## src/rtl/vga_timing_gen_pkg.sv

```systemverilog
// Shared timing constants, counter widths and the downstream timing bundle for vga_timing_gen.
package vga_timing_pkg;

  localparam int X_W = 11;
  localparam int Y_W = 10;

  // 800x600@60, 40 MHz pixel clock
  localparam int SVGA_H_ACTIVE = 800;
  localparam int SVGA_H_FP     = 40;
  localparam int SVGA_H_SYNC   = 128;
  localparam int SVGA_H_BP     = 88;
  localparam int SVGA_V_ACTIVE = 600;
  localparam int SVGA_V_FP     = 1;
  localparam int SVGA_V_SYNC   = 4;
  localparam int SVGA_V_BP     = 23;

  // 640x480@60, 25.175 MHz pixel clock
  localparam int VGA_H_ACTIVE = 640;
  localparam int VGA_H_FP     = 16;
  localparam int VGA_H_SYNC   = 96;
  localparam int VGA_H_BP     = 48;
  localparam int VGA_V_ACTIVE = 480;
  localparam int VGA_V_FP     = 10;
  localparam int VGA_V_SYNC   = 2;
  localparam int VGA_V_BP     = 33;

  typedef struct packed {
    logic [X_W-1:0] x_cnt;
    logic [Y_W-1:0] y_cnt;
    logic           hsync;
    logic           vsync;
    logic           hsync_de;
    logic           vsync_de;
    logic           de;
  } vga_timing_t;

  function automatic int axis_total(input int sync_len, input int bp, input int active, input int fp);
    return sync_len + bp + active + fp;
  endfunction

endpackage

```

## src/rtl/vga_timing_gen_if.sv

```systemverilog
// Raster timing bus: control inputs (ce/restart) in, counters, syncs, enables and strobes out.
// Carries frame_cnt only when VGA_TIMING_FRAME_CNT_EN is defined.
interface vga_timing_gen_if;
  import vga_timing_pkg::*;

  logic           ce;
  logic           restart;
  logic [X_W-1:0] x_cnt;
  logic [Y_W-1:0] y_cnt;
  logic           hsync;
  logic           vsync;
  logic           hsync_de;
  logic           vsync_de;
  logic           de;
  logic           line_start;
  logic           frame_start;
  vga_timing_t    timing;
`ifdef VGA_TIMING_FRAME_CNT_EN
  logic [7:0]     frame_cnt;
`endif

  modport master (
    input  ce, restart,
    output x_cnt, y_cnt, hsync, vsync, hsync_de, vsync_de, de,
           line_start, frame_start, timing
`ifdef VGA_TIMING_FRAME_CNT_EN
    , output frame_cnt
`endif
  );

  modport slave (
    output ce, restart,
    input  x_cnt, y_cnt, hsync, vsync, hsync_de, vsync_de, de,
           line_start, frame_start, timing
`ifdef VGA_TIMING_FRAME_CNT_EN
    , input frame_cnt
`endif
  );

endinterface

```

## src/rtl/vga_timing_gen_axis_counter.sv

```systemverilog
// One raster axis: wrapping position counter with sync and display-enable windows,
// all registered from the next-state count so they align with the count they describe.
module vga_axis_counter #(
  parameter int W        = 11,
  parameter int TOTAL    = 1056,
  parameter int SYNC_LEN = 128,
  parameter int DE_START = 216,
  parameter int DE_END   = 1016
) (
  input  logic         i_clk,
  input  logic         i_rst_n,
  input  logic         i_adv,
  input  logic         i_restart,
  output logic [W-1:0] o_count,
  output logic         o_wrap,
  output logic         o_sync,
  output logic         o_de,
  output logic         o_de_next
);

  localparam logic [W-1:0] C_LAST     = W'(TOTAL - 1);
  localparam logic [W-1:0] C_SYNC     = W'(SYNC_LEN);
  localparam logic [W-1:0] C_DE_START = W'(DE_START);
  localparam logic [W-1:0] C_DE_END   = W'(DE_END);
  localparam logic         RST_SYNC   = (SYNC_LEN > 0);
  localparam logic         RST_DE     = (DE_START == 0) && (DE_END > 0);

  logic [W-1:0] r_count;
  logic         r_sync;
  logic         r_de;
  logic [W-1:0] w_count_next;
  logic         w_sync_next;

  assign o_wrap = i_adv && (r_count == C_LAST);

  // restart beats advance; a restart coinciding with a wrap lands on 0 either way
  always_comb begin
    w_count_next = r_count;
    if (i_restart)
      w_count_next = '0;
    else if (i_adv)
      w_count_next = (r_count == C_LAST) ? '0 : r_count + 1'b1;
  end

  assign w_sync_next = (w_count_next < C_SYNC);
  assign o_de_next   = (w_count_next >= C_DE_START) && (w_count_next < C_DE_END);

  always_ff @(posedge i_clk or negedge i_rst_n) begin
    if (!i_rst_n) begin
      r_count <= '0;
      r_sync  <= RST_SYNC;
      r_de    <= RST_DE;
    end else begin
      r_count <= w_count_next;
      r_sync  <= w_sync_next;
      r_de    <= o_de_next;
    end
  end

  assign o_count = r_count;
  assign o_sync  = r_sync;
  assign o_de    = r_de;

endmodule

```

## src/rtl/vga_timing_gen.sv

```systemverilog
// Raster timing generator (default 800x600@60): counters, syncs, enables and line/frame strobes.
// Define VGA_TIMING_FRAME_CNT_EN to add the 8-bit frame_cnt output.
module vga_timing_gen
  import vga_timing_pkg::*;
#(
  parameter int H_ACTIVE = SVGA_H_ACTIVE,
  parameter int H_FP     = SVGA_H_FP,
  parameter int H_SYNC   = SVGA_H_SYNC,
  parameter int H_BP     = SVGA_H_BP,
  parameter int V_ACTIVE = SVGA_V_ACTIVE,
  parameter int V_FP     = SVGA_V_FP,
  parameter int V_SYNC   = SVGA_V_SYNC,
  parameter int V_BP     = SVGA_V_BP,
  parameter bit HS_POL   = 1'b1,
  parameter bit VS_POL   = 1'b1
) (
  input  logic             vga_clk,
  input  logic             rst_n,
  vga_timing_gen_if.master bus
);

  localparam int H_TOTAL   = axis_total(H_SYNC, H_BP, H_ACTIVE, H_FP);
  localparam int HDE_START = H_SYNC + H_BP;
  localparam int HDE_END   = HDE_START + H_ACTIVE;
  localparam int V_TOTAL   = axis_total(V_SYNC, V_BP, V_ACTIVE, V_FP);
  localparam int VDE_START = V_SYNC + V_BP;
  localparam int VDE_END   = VDE_START + V_ACTIVE;

  if (H_TOTAL > 2047 || V_TOTAL > 1023) begin : g_width_check
    $error("vga_timing_gen: H_TOTAL or V_TOTAL exceeds the counter width");
  end

  logic [X_W-1:0] w_x_cnt;
  logic [Y_W-1:0] w_y_cnt;
  logic           w_h_wrap;
  logic           w_v_wrap;
  logic           w_h_sync;
  logic           w_v_sync;
  logic           w_h_de;
  logic           w_v_de;
  logic           w_h_de_next;
  logic           w_v_de_next;
  logic           r_de;
  logic           r_line_start;
  logic           r_frame_start;

  vga_axis_counter #(
    .W(X_W), .TOTAL(H_TOTAL), .SYNC_LEN(H_SYNC), .DE_START(HDE_START), .DE_END(HDE_END)
  ) u_h_axis (
    .i_clk(vga_clk), .i_rst_n(rst_n), .i_adv(bus.ce), .i_restart(bus.restart),
    .o_count(w_x_cnt), .o_wrap(w_h_wrap), .o_sync(w_h_sync), .o_de(w_h_de),
    .o_de_next(w_h_de_next)
  );

  // vertical axis steps only on the horizontal wrap, so its wrap marks the frame end
  vga_axis_counter #(
    .W(Y_W), .TOTAL(V_TOTAL), .SYNC_LEN(V_SYNC), .DE_START(VDE_START), .DE_END(VDE_END)
  ) u_v_axis (
    .i_clk(vga_clk), .i_rst_n(rst_n), .i_adv(w_h_wrap), .i_restart(bus.restart),
    .o_count(w_y_cnt), .o_wrap(w_v_wrap), .o_sync(w_v_sync), .o_de(w_v_de),
    .o_de_next(w_v_de_next)
  );

  always_ff @(posedge vga_clk or negedge rst_n) begin
    if (!rst_n) begin
      r_de          <= 1'b0;
      r_line_start  <= 1'b0;
      r_frame_start <= 1'b0;
    end else begin
      r_de          <= w_h_de_next & w_v_de_next;
      r_line_start  <= bus.restart | w_h_wrap;
      r_frame_start <= bus.restart | w_v_wrap;
    end
  end

`ifdef VGA_TIMING_FRAME_CNT_EN
  logic [7:0] r_frame_cnt;

  always_ff @(posedge vga_clk or negedge rst_n) begin
    if (!rst_n)
      r_frame_cnt <= 8'd0;
    else if (bus.restart | w_v_wrap)
      r_frame_cnt <= r_frame_cnt + 8'd1;
  end

  assign bus.frame_cnt = r_frame_cnt;
`endif

  assign bus.x_cnt       = w_x_cnt;
  assign bus.y_cnt       = w_y_cnt;
  assign bus.hsync       = HS_POL ? w_h_sync : ~w_h_sync;
  assign bus.vsync       = VS_POL ? w_v_sync : ~w_v_sync;
  assign bus.hsync_de    = w_h_de;
  assign bus.vsync_de    = w_v_de;
  assign bus.de          = r_de;
  assign bus.line_start  = r_line_start;
  assign bus.frame_start = r_frame_start;

  assign bus.timing = '{
    x_cnt:    w_x_cnt,
    y_cnt:    w_y_cnt,
    hsync:    bus.hsync,
    vsync:    bus.vsync,
    hsync_de: w_h_de,
    vsync_de: w_v_de,
    de:       r_de
  };

endmodule

```

## src/flat_wrapper.sv

```systemverilog
// flat-port wrapper written by rule: the top's interface ports become plain ports
module vga_timing_gen_flat import vga_timing_pkg::*;
#(
  parameter int H_ACTIVE = SVGA_H_ACTIVE,
  parameter int H_FP     = SVGA_H_FP,
  parameter int H_SYNC   = SVGA_H_SYNC,
  parameter int H_BP     = SVGA_H_BP,
  parameter int V_ACTIVE = SVGA_V_ACTIVE,
  parameter int V_FP     = SVGA_V_FP,
  parameter int V_SYNC   = SVGA_V_SYNC,
  parameter int V_BP     = SVGA_V_BP,
  parameter bit HS_POL   = 1'b1,
  parameter bit VS_POL   = 1'b1
)
  (vga_clk, rst_n, bus_ce, bus_restart, bus_x_cnt, bus_y_cnt, bus_hsync, bus_vsync, bus_hsync_de, bus_vsync_de, bus_de, bus_line_start, bus_frame_start, bus_timing);
  vga_timing_gen_if bus_i ();
  input  logic vga_clk;
  input  logic rst_n;
  input wire logic [$bits(bus_i.ce)-1:0] bus_ce;
  input wire logic [$bits(bus_i.restart)-1:0] bus_restart;
  output wire logic [$bits(bus_i.x_cnt)-1:0] bus_x_cnt;
  output wire logic [$bits(bus_i.y_cnt)-1:0] bus_y_cnt;
  output wire logic [$bits(bus_i.hsync)-1:0] bus_hsync;
  output wire logic [$bits(bus_i.vsync)-1:0] bus_vsync;
  output wire logic [$bits(bus_i.hsync_de)-1:0] bus_hsync_de;
  output wire logic [$bits(bus_i.vsync_de)-1:0] bus_vsync_de;
  output wire logic [$bits(bus_i.de)-1:0] bus_de;
  output wire logic [$bits(bus_i.line_start)-1:0] bus_line_start;
  output wire logic [$bits(bus_i.frame_start)-1:0] bus_frame_start;
  output wire logic [$bits(bus_i.timing)-1:0] bus_timing;
  assign bus_i.ce = bus_ce;
  assign bus_i.restart = bus_restart;
  assign bus_x_cnt = bus_i.x_cnt;
  assign bus_y_cnt = bus_i.y_cnt;
  assign bus_hsync = bus_i.hsync;
  assign bus_vsync = bus_i.vsync;
  assign bus_hsync_de = bus_i.hsync_de;
  assign bus_vsync_de = bus_i.vsync_de;
  assign bus_de = bus_i.de;
  assign bus_line_start = bus_i.line_start;
  assign bus_frame_start = bus_i.frame_start;
  assign bus_timing = bus_i.timing;
  vga_timing_gen #(.H_ACTIVE(H_ACTIVE), .H_FP(H_FP), .H_SYNC(H_SYNC), .H_BP(H_BP), .V_ACTIVE(V_ACTIVE), .V_FP(V_FP), .V_SYNC(V_SYNC), .V_BP(V_BP), .HS_POL(HS_POL), .VS_POL(VS_POL)) u_core (.vga_clk(vga_clk), .rst_n(rst_n), .bus(bus_i));
endmodule
```

## config.mk

```make
export PLATFORM = ihp-sg13g2
export DESIGN_NAME = vga_timing_gen_flat
export DESIGN_NICKNAME = d
export VERILOG_FILES = /design/src/rtl/vga_timing_gen_pkg.sv /design/src/rtl/vga_timing_gen_if.sv /design/src/rtl/vga_timing_gen_axis_counter.sv /design/src/rtl/vga_timing_gen.sv /design/src/flat_wrapper.sv
export SDC_FILE = /design/constraint.sdc
export NUM_CORES = 1
export LEC_CHECK = 0
export BUFFER_PORTS_ARGS = -buffer_cell sg13g2_buf_2
export CAP_MARGIN = 0
export CORE_MARGIN = 20
export CORE_UTILIZATION = 55
export CTS_CLUSTER_DIAMETER = 40
export DETAILED_ROUTE_END_ITERATION = 6
export PLACE_DENSITY = 0.83
export SYNTH_ARGS = -nofsm -noshare
export SYNTH_HDL_FRONTEND = slang
export SYNTH_HIERARCHICAL = 1
export SYNTH_SLANG_ARGS = --single-unit
```

## constraint.sdc

```tcl
create_clock -name vga_clk -period 2.7 [get_ports vga_clk]
set_input_delay 0.405 -clock vga_clk [delete_from_list [all_inputs] [get_ports vga_clk]]
set_output_delay 0.405 -clock vga_clk [all_outputs]
set_load 0.02 [all_outputs]
```

==> impl_table.tex, run 1 <==
\begin{tabular}{lr}
\hline
Metric & Value \\
\hline
\multicolumn{2}{l}{\textbf{Drt}} \\
Final Routed Wirelength & 5.69 mm \\
Via density per instance & slightly below 6 \\
Number of nets still failing antenna checks after routing & 0 \\
DRT Metal2 WL & $\sim$3.0 mm \\
First-pass detailed-route iteration total & 4 \\
Residual DRC & 0 \\
DRT iter0 DRCs & 67 \\
DR WL Metal3 & 2.51 mm \\
Detailed-route via count & roughly 1300 \\
Post-detailed-route wirelength per cell & between 20 and 25 um \\
Metal4 wirelength from detailed routing & roughly 160 um \\
\multicolumn{2}{l}{\textbf{Global routing}} \\
Global-route wire length before repair & a little under 9 mm \\
GRT overflow & 0 \\
Tot GR Track Use & 6.27\% \\
Initial antenna violation count & 0 \\
Via count of the first global-routing pass & roughly 1300 \\
Maximum number of pins on one net before global-route repair & 9 \\
\multicolumn{2}{l}{\textbf{Logic synthesis}} \\
Sequential-to-total area share from yosys stat & a little under half \\
Predominant post-synthesis flop cell & sg13g2\_dfrbpq\_1 \\
Seq cells post-synth & 28 \\
Portion of synthesized cell area occupied by the leading cell type & a little under half \\
Yosys warning total & 6 \\
Synthesized cell area & 0.00289 mm2 \\
Post-synthesis average cell area & about 16 um2 \\
Cell variety after synth & 32 \\
Cell count after synthesis & around 190 \\
Net Count, Synth & 190 \\
Yosys top cell by area & sg13g2\_dfrbpq\_1 \\
Biggest area contributors in the synthesized netlist & sg13g2\_dfrbpq\_1 48\%, sg13g2\_buf\_1 7.0\%, sg13g2\_xnor2\_1 6.5\% \\
Synth cell count leaders & 28 x sg13g2\_buf\_1, 28 x sg13g2\_dfrbpq\_1, 24 x sg13g2\_nor2\_1, 13 x sg13g2\_nand2\_1, 13 x sg13g2\_xnor2\_1 \\
\multicolumn{2}{l}{\textbf{Critical path}} \\
Maximum single-stage delay on the critical path & $\sim$0.26 ns \\
Kind of cell adding the most delay to the critical path & simple AND/OR/NAND/NOR gates \\
Chain of cells forming the critical path & buf\_2 -> nand4\_1 -> nor3\_1 -> buf\_1 -> and3\_2 -> nand3\_1 -> or3\_1 -> a21oi\_2 -> nor3\_2 -> a22oi\_1 -> and2\_1 \\
Kind of start point of the critical path & input port \\
Critical setup path kind & in -> reg \\
Data required time at the worst endpoint & approximately 2.8 ns \\
Buffers \& Inverters on Critical Path & 2 \\
Max FO, Critical Path & 7 \\
Critical path depth & 11 \\
Critical path data arrival time & $\sim$2.1 ns \\
Slowest stage cell, crit path & sg13g2\_nand4\_1 \\
Number of cell instances on the worst register-to-register path & 10 \\
Sort of element at the end of the critical path & register \\
\multicolumn{2}{l}{\textbf{Clock tree}} \\
H-tree depth reported by CTS & 2 \\
Clock Pin Slew Worst Setup and Hold Paths & $\sim$0.05 ns \\
CTS tree & built \\
CTS sink count & 28 \\
Clock latency on the worst-skew pair & 0.20 ns \\
Number of resized instances in the post-cts repair step & 0 \\
Root Buffer Master & sg13g2\_buf\_4 \\
Number of hold buffers added after cts & 0 \\
Max Buffers Root-to-Sink & 2 \\
Number of buffers inserted to repair setup after CTS & 0 \\
CTS Buf Count & 5 \\
\multicolumn{2}{l}{\textbf{Cells and area}} \\
Filler instances & approximately 250 \\
Area used by sequential logic in the layout & around 0.0014 mm2 \\
Ratio of cells with drive above 1 in the final layout & 31.7\% \\
Final core area utilization & 68.3\% \\
Summed area of non-filler cells in the final layout & roughly 0.0033 mm2 \\
Diodes inserted & 0 \\
Area of the multi-input gates & between 0.001 and 0.0015 mm2 \\
Net count, final & 236 \\
Synthesis-to-finish area growth & 15.9\% \\
\multicolumn{2}{l}{\textbf{Placement}} \\
Final GP Congestion & around 0.53 \\
HPWL reported at the end of detailed placement & between 4 and 5 mm \\
Placed Area & approximately 0.0033 mm2 \\
Total of buffers placed on input and output ports & between 50 and 60 \\
\multicolumn{2}{l}{\textbf{Floorplan}} \\
Area inside the core boundary & approximately 0.0049 mm2 \\
Top-level I/O count & 58 \\
Effective utilization at floorplan & slightly below 60\% \\
X dimension of the die & around 110 um \\
Die height & roughly 110 um \\
Std cell rows & 18 \\
Area enclosed by the die boundary & around 0.013 mm2 \\
Number of well taps & 0 \\
\multicolumn{2}{l}{\textbf{Power and ir drop}} \\
Power per Cell Area & about 220 mW/mm2 \\
Worst IR Drop VDD & approximately 0.0017 V \\
PnR Total Power & roughly 0.00074 W \\
Leakage component of the power & $\sim$120 nW \\
\multicolumn{2}{l}{\textbf{Worst hold path}} \\
Worst Hold Depth & 2 \\
Hold/Removal Path Class & reg -> reg \\
\multicolumn{2}{l}{\textbf{Timing}} \\
Post-route minimum period & between 2 and 2.5 ns \\
Slew at the pin closest to its max-slew limit & about 0.3 ns \\
RSZ-0062 raised after global routing & no \\
Period Utilization, post-route & 74.1\% \\
Pins over their fanout limit & 0 \\
Setup tns final & 0 ns \\
Slew headroom & about nine tenths \\
Final setup violation count & 0 \\
Number of endpoints with negative hold slack in the final report & 0 \\
Maximum operating frequency & 500 MHz \\
Final worst clock skew & approximately 0.01 ns \\
Final number of max-transition violations & 0 \\
\multicolumn{2}{l}{\textbf{Job}} \\
Max cap viols & 0 \\
\multicolumn{2}{l}{\textbf{Run status}} \\
Result of the run & complete, no violations \\
\hline
\end{tabular}
==> area by class of cell <==
cell class	count	share of cell area [%]
Sequential cell	28	41.0
Multi-Input combinational cell	122	37.9
Timing Repair Buffer	67	17.6
Clock buffer	5	2.17
Inverter	8	1.30
==> worst min-delay path, cell delays in order, from the launching register on <==
cell	delay, ns
sg13g2_dfrbpq_1	0.23
sg13g2_xnor2_1	0.09
sg13g2_nor2_1	0.03
==> kinds of logic (layout without fill, tap and decap cells) <==
logic type / after synthesis / count (layout) / synth area share [%]
compound gates: 18 / 18 / 6.47
xor+xnor: 18 / 18 / 9.05
buf+inv: 36 / 80 / 8.55
flops: 28 / 28 / 47.5
simple gates: 86 / 86 / 28.4
==> report_power, final <==
part           internal [W]  switching, W  total [W]
combinational    0.00000890     0.0000184  0.0000273
sequential         0.000562    0.00000324   0.000566
clock             0.0000685     0.0000819   0.000151
==> worst paths after layout <==
check / to / slack [ns] / from
hold reg to reg: u_core/u_v_axis/o_count[8]$_DFF_PN0_ / 0.39 / u_core/u_v_axis/o_count[8]$_DFF_PN0_
hold / removal: u_core/u_v_axis/o_count[8]$_DFF_PN0_ / 0.39 / u_core/u_v_axis/o_count[8]$_DFF_PN0_
setup reg to reg: u_core/bus.de$_DFF_PN0_ / 0.70 / u_core/u_h_axis/o_count[0]$_DFF_PN0_
setup / recovery: u_core/bus.de$_DFF_PN0_ / 0.70 / bus_ce
max in group asynchronous: u_core/u_h_axis/o_count[5]$_DFF_PN0_ / 1.64 / rst_n
min in group asynchronous: u_core/u_v_axis/o_count[2]$_DFF_PN0_ / 0.40 / rst_n
==> flip-flops by register name (all words and copies together) (netlist names) <==
name	cells
u_core/u_h_axis/o_count	11
u_core/u_v_axis/o_count	10
u_core/bus.de	1
u_core/bus.frame_start	1
u_core/bus.line_start	1
u_core/u_h_axis/o_de	1
u_core/u_h_axis/o_sync	1
u_core/u_v_axis/o_de	1
u_core/u_v_axis/o_sync	1
==> metrics by stage <==
stage          setup slack [ns]  cells  hold WS, ns
2_1_floorplan             0.703    186        0.390
3_3_place_gp              0.646    225        0.363
3_5_place_dp              0.519    225        0.374
4_1_cts                   0.725    230        0.387
5_1_grt                   0.558    230        0.387
6_report                  0.698    230        0.387
==> cell usage in the layout, fill, tap and decap left out, drive strengths merged <==
cell type	netlist	routed
a21o	1	1
a21oi	6	6
a221oi	2	2
a22oi	2	2
and2	8	8
and3	2	2
and4	5	5
buf	28	72
dfrbpq	28	28
inv	8	8
nand2	13	13
nand3	6	6
nand3b	1	1
nand4	4	4
nor2	26	26
nor2b	3	3
nor3	8	8
nor4	2	2
o21ai	7	7
or2	4	4
or3	3	3
or4	1	1
xnor2	13	13
xor2	5	5
==> routing by layer <==
layer	global-route usage (%)	vias up	part of all wire, %
Metal1	-	716	-
Metal2	16.3	596	53
Metal3	9.55	30	44
Metal4	0.155	0	2.8
Metal5	0	-	0
Note: power is estimated with default switching activity, not from simulation.
==> run 2: changes to the inputs <==
--- a/config.mk
+++ b/config.mk
@@ -8,10 +8,10 @@
 export BUFFER_PORTS_ARGS = -buffer_cell sg13g2_buf_2
 export CAP_MARGIN = 0
 export CORE_MARGIN = 20
-export CORE_UTILIZATION = 55
+export CORE_UTILIZATION = 52
 export CTS_CLUSTER_DIAMETER = 40
 export DETAILED_ROUTE_END_ITERATION = 6
-export PLACE_DENSITY = 0.83
+export PLACE_DENSITY = 0.79
 export SYNTH_ARGS = -nofsm -noshare
 export SYNTH_HDL_FRONTEND = slang
 export SYNTH_HIERARCHICAL = 1
==> constraint.sdc (replaced) <==
create_clock -name vga_clk -period 2 [get_ports vga_clk]
set_input_delay 0.3 -clock vga_clk [delete_from_list [all_inputs] [get_ports vga_clk]]
set_output_delay 0.3 -clock vga_clk [all_outputs]
set_load 0.02 [all_outputs]
==> impl_table.tex, run 2 (synthesis gave the netlist of run 1 again) <==
\begin{tabular}{lr}
\hline
Metric & Value \\
\hline
\multicolumn{2}{l}{\textbf{Cells and area}} \\
Diodes inserted & 0 \\
Top library cells by usage in the layout, fill and taps aside & 57 x sg13g2\_buf\_2, 28 x sg13g2\_dfrbpq\_1, 24 x sg13g2\_nor2\_1 \\
Summed area of non-filler cells in the final layout & around 0.0034 mm2 \\
Most common cell after layout, fill and taps aside & sg13g2\_buf\_2 \\
Area used by sequential logic in the layout & approximately 0.0014 mm2 \\
Ratio of cells with drive above 1 in the final layout & a little under a third \\
Net count, final & roughly 240 \\
Filler instances & about 300 \\
Largest register FFs & 11 \\
Synthesis-to-finish area growth & 16.9\% \\
Final standard cell count with taps included and fillers excluded & around 230 \\
Area of the multi-input gates & $\sim$0.0013 mm2 \\
Final core area utilization & between 60\% and 70\% \\
\multicolumn{2}{l}{\textbf{Critical path}} \\
Cell with the most instances on the worst path & sg13g2\_nor3\_2 \\
Slowest stage cell, crit path & sg13g2\_dfrbpq\_1 \\
Sort of element at the end of the critical path & register \\
Kind of cell adding the most delay to the critical path & simple AND/OR/NAND/NOR gates \\
Chain of cells forming the critical path & nor2\_1 -> nand4\_1 -> nor3\_2 -> and3\_2 -> nand3\_1 -> or3\_1 -> a21oi\_2 -> nor3\_2 -> a22oi\_1 -> and2\_1 \\
Data required time at the worst endpoint & between 2 and 2.5 ns \\
Critical path data arrival time & $\sim$1.9 ns \\
Critical setup path kind & reg -> reg \\
Max FO, Critical Path & 5 \\
Buffers \& Inverters on Critical Path & 0 \\
Kind of start point of the critical path & register \\
Maximum single-stage delay on the critical path & 0.21 ns \\
\multicolumn{2}{l}{\textbf{Global routing}} \\
Metal3 track utilization from global routing & 9.42\% \\
Global-route track usage on Metal4 & 0\% \\
Initial antenna violation count & 0 \\
Most used routing layer & Metal2 \\
Global-route wire length before repair & $\sim$8.5 mm \\
Global routing Metal2 resource utilization & between 10\% and 20\% \\
Via count of the first global-routing pass & between 1000 and 1500 \\
Maximum number of pins on one net before global-route repair & 9 \\
GRT overflow & 0 \\
Tot GR Track Use & under 10\% \\
\multicolumn{2}{l}{\textbf{Floorplan}} \\
Std cell rows & 19 \\
Top-level I/O count & between 50 and 60 \\
Number of well taps & 0 \\
Area enclosed by the die boundary & about 0.013 mm2 \\
X dimension of the die & 115 um \\
Area inside the core boundary & approximately 0.0053 mm2 \\
Die height & between 100 and 150 um \\
Effective utilization at floorplan & $\sim$54\% \\
\multicolumn{2}{l}{\textbf{Timing}} \\
Worst setup margin & roughly 0.24 ns \\
Period Utilization, post-route & $\sim$88\% \\
Pins over their fanout limit & 0 \\
Setup tns final & 0 ns \\
Final number of max-transition violations & 0 \\
RSZ-0062 raised after global routing & no \\
Final worst clock skew & between 0.004 and 0.005 ns \\
Maximum operating frequency & roughly 570 MHz \\
Number of endpoints with negative hold slack in the final report & 0 \\
Slew at the pin closest to its max-slew limit & 0.266 ns \\
Post-route minimum period & 1.76 ns \\
Final setup violation count & 0 \\
Slew headroom & about nine tenths \\
\multicolumn{2}{l}{\textbf{Clock tree}} \\
Max Buffers Root-to-Sink & 2 \\
Root Buffer Master & sg13g2\_buf\_4 \\
CTS tree & built \\
CTS Buf Count & 5 \\
CTS sink count & 28 \\
Clock Pin Slew Worst Setup and Hold Paths & about 0.05 ns \\
Clock latency on the worst-skew pair & around 0.20 ns \\
H-tree depth reported by CTS & 2 \\
\multicolumn{2}{l}{\textbf{Power and ir drop}} \\
Leakage component of the power & between 100 and 150 nW \\
Worst IR Drop VDD & 0.00282 V \\
Part of the power in combinational logic & under 10\% \\
Switching power summed over all nets & $\sim$0.00014 W \\
Switching power as a share of total power & between 10\% and 20\% \\
Internal power & 0.000864 W \\
Clock network power share & 20.2\% \\
Sequential group share of total power & 76.1\% \\
Power per Cell Area & slightly below 300 mW/mm2 \\
\multicolumn{2}{l}{\textbf{Drt}} \\
Residual DRC & 0 \\
Post-detailed-route wirelength per cell & between 20 and 25 um \\
DRT iter0 DRCs & 73 \\
Number of nets still failing antenna checks after routing & 0 \\
Via density per instance & 5.66 \\
Final Routed Wirelength & around 5.5 mm \\
First-pass detailed-route iteration total & 4 \\
Detailed-route via count & 1318 \\
\multicolumn{2}{l}{\textbf{Job}} \\
Max cap viols & 0 \\
\multicolumn{2}{l}{\textbf{Placement}} \\
Final GP Congestion & between 0.5 and 0.6 \\
Total of buffers placed on input and output ports & 57 \\
HPWL reported at the end of detailed placement & between 4 and 5 mm \\
Placed Area & about 0.0033 mm2 \\
Worst slack at placement & just under 0.09 ns \\
Inst Count DP & around 230 \\
\multicolumn{2}{l}{\textbf{Run status}} \\
Result of the run & complete, no violations \\
\multicolumn{2}{l}{\textbf{Worst hold path}} \\
Hold/Removal Path Class & in -> async \\
\hline
\end{tabular}
## run 2: cell types whose count changed in the layout (fill, tap and decap cells not counted), sizes merged
cell / change
buf: +3
## run 2: power by group through the flow
stage / logic (W) / registers [W] / clock network, W
floorplan: 0.0000128 / 0.000777 / 0
global placement: 0.0000369 / 0.000774 / 0
detailed placement: 0.0000374 / 0.000774 / 0
CTS: 0.0000375 / 0.000763 / 0.000210
global route: 0.0000407 / 0.000763 / 0.000226
finish: 0.0000368 / 0.000764 / 0.000203
## run 2: path summary, 6_finish.rpt
kind,end,from,cells after the start,slack [ns]
worst max register to register,u_core/bus.de$_DFF_PN0_,u_core/u_h_axis/o_count[9]$_DFF_PN0_,10,0.24
worst max-delay path,u_core/bus.de$_DFF_PN0_,u_core/u_h_axis/o_count[9]$_DFF_PN0_,10,0.24
max in group asynchronous,u_core/u_h_axis/o_count[1]$_DFF_PN0_,rst_n,3,1.20
worst min-delay path,u_core/bus.de$_DFF_PN0_,rst_n,1,0.30
worst min register to register,u_core/u_v_axis/o_count[8]$_DFF_PN0_,u_core/u_v_axis/o_count[8]$_DFF_PN0_,2,0.38
min in group vga_clk,u_core/u_h_axis/o_count[0]$_DFF_PN0_,bus_ce,3,0.32
## run 2: final cells by class
type                            count  share of cell area [%]
Multi-Input combinational cell    122                    37.8
Sequential cell                    28                    40.6
Timing Repair Buffer               70                    18.1
Inverter                            8                    1.29
Clock buffer                        5                    2.15
## run 2: timing repair
action	in CTS	in global routing
gates resized for setup	0	1
setup buffers	0	0
hold buffers	0	0
endpoints found under the setup margin	0	1
## run 2: through the flow
| step | hold slack, ns | power [W] |
|---|---|---|
| after floorplan | 0.365 | 0.000790 |
| final | 0.304 | 0.00100 |
| after global placement | 0.362 | 0.000811 |
| after CTS | 0.298 | 0.00101 |
| after detailed placement | 0.367 | 0.000812 |
| after global routing | 0.294 | 0.00103 |
## run 2: metal layers
metal	part of all wire [%]	vias up	routed length, um
Metal5	0	-	0
Metal1	-	719	-
Metal2	54	588	3000
Metal3	45	11	2470
Metal4	0.87	0	48
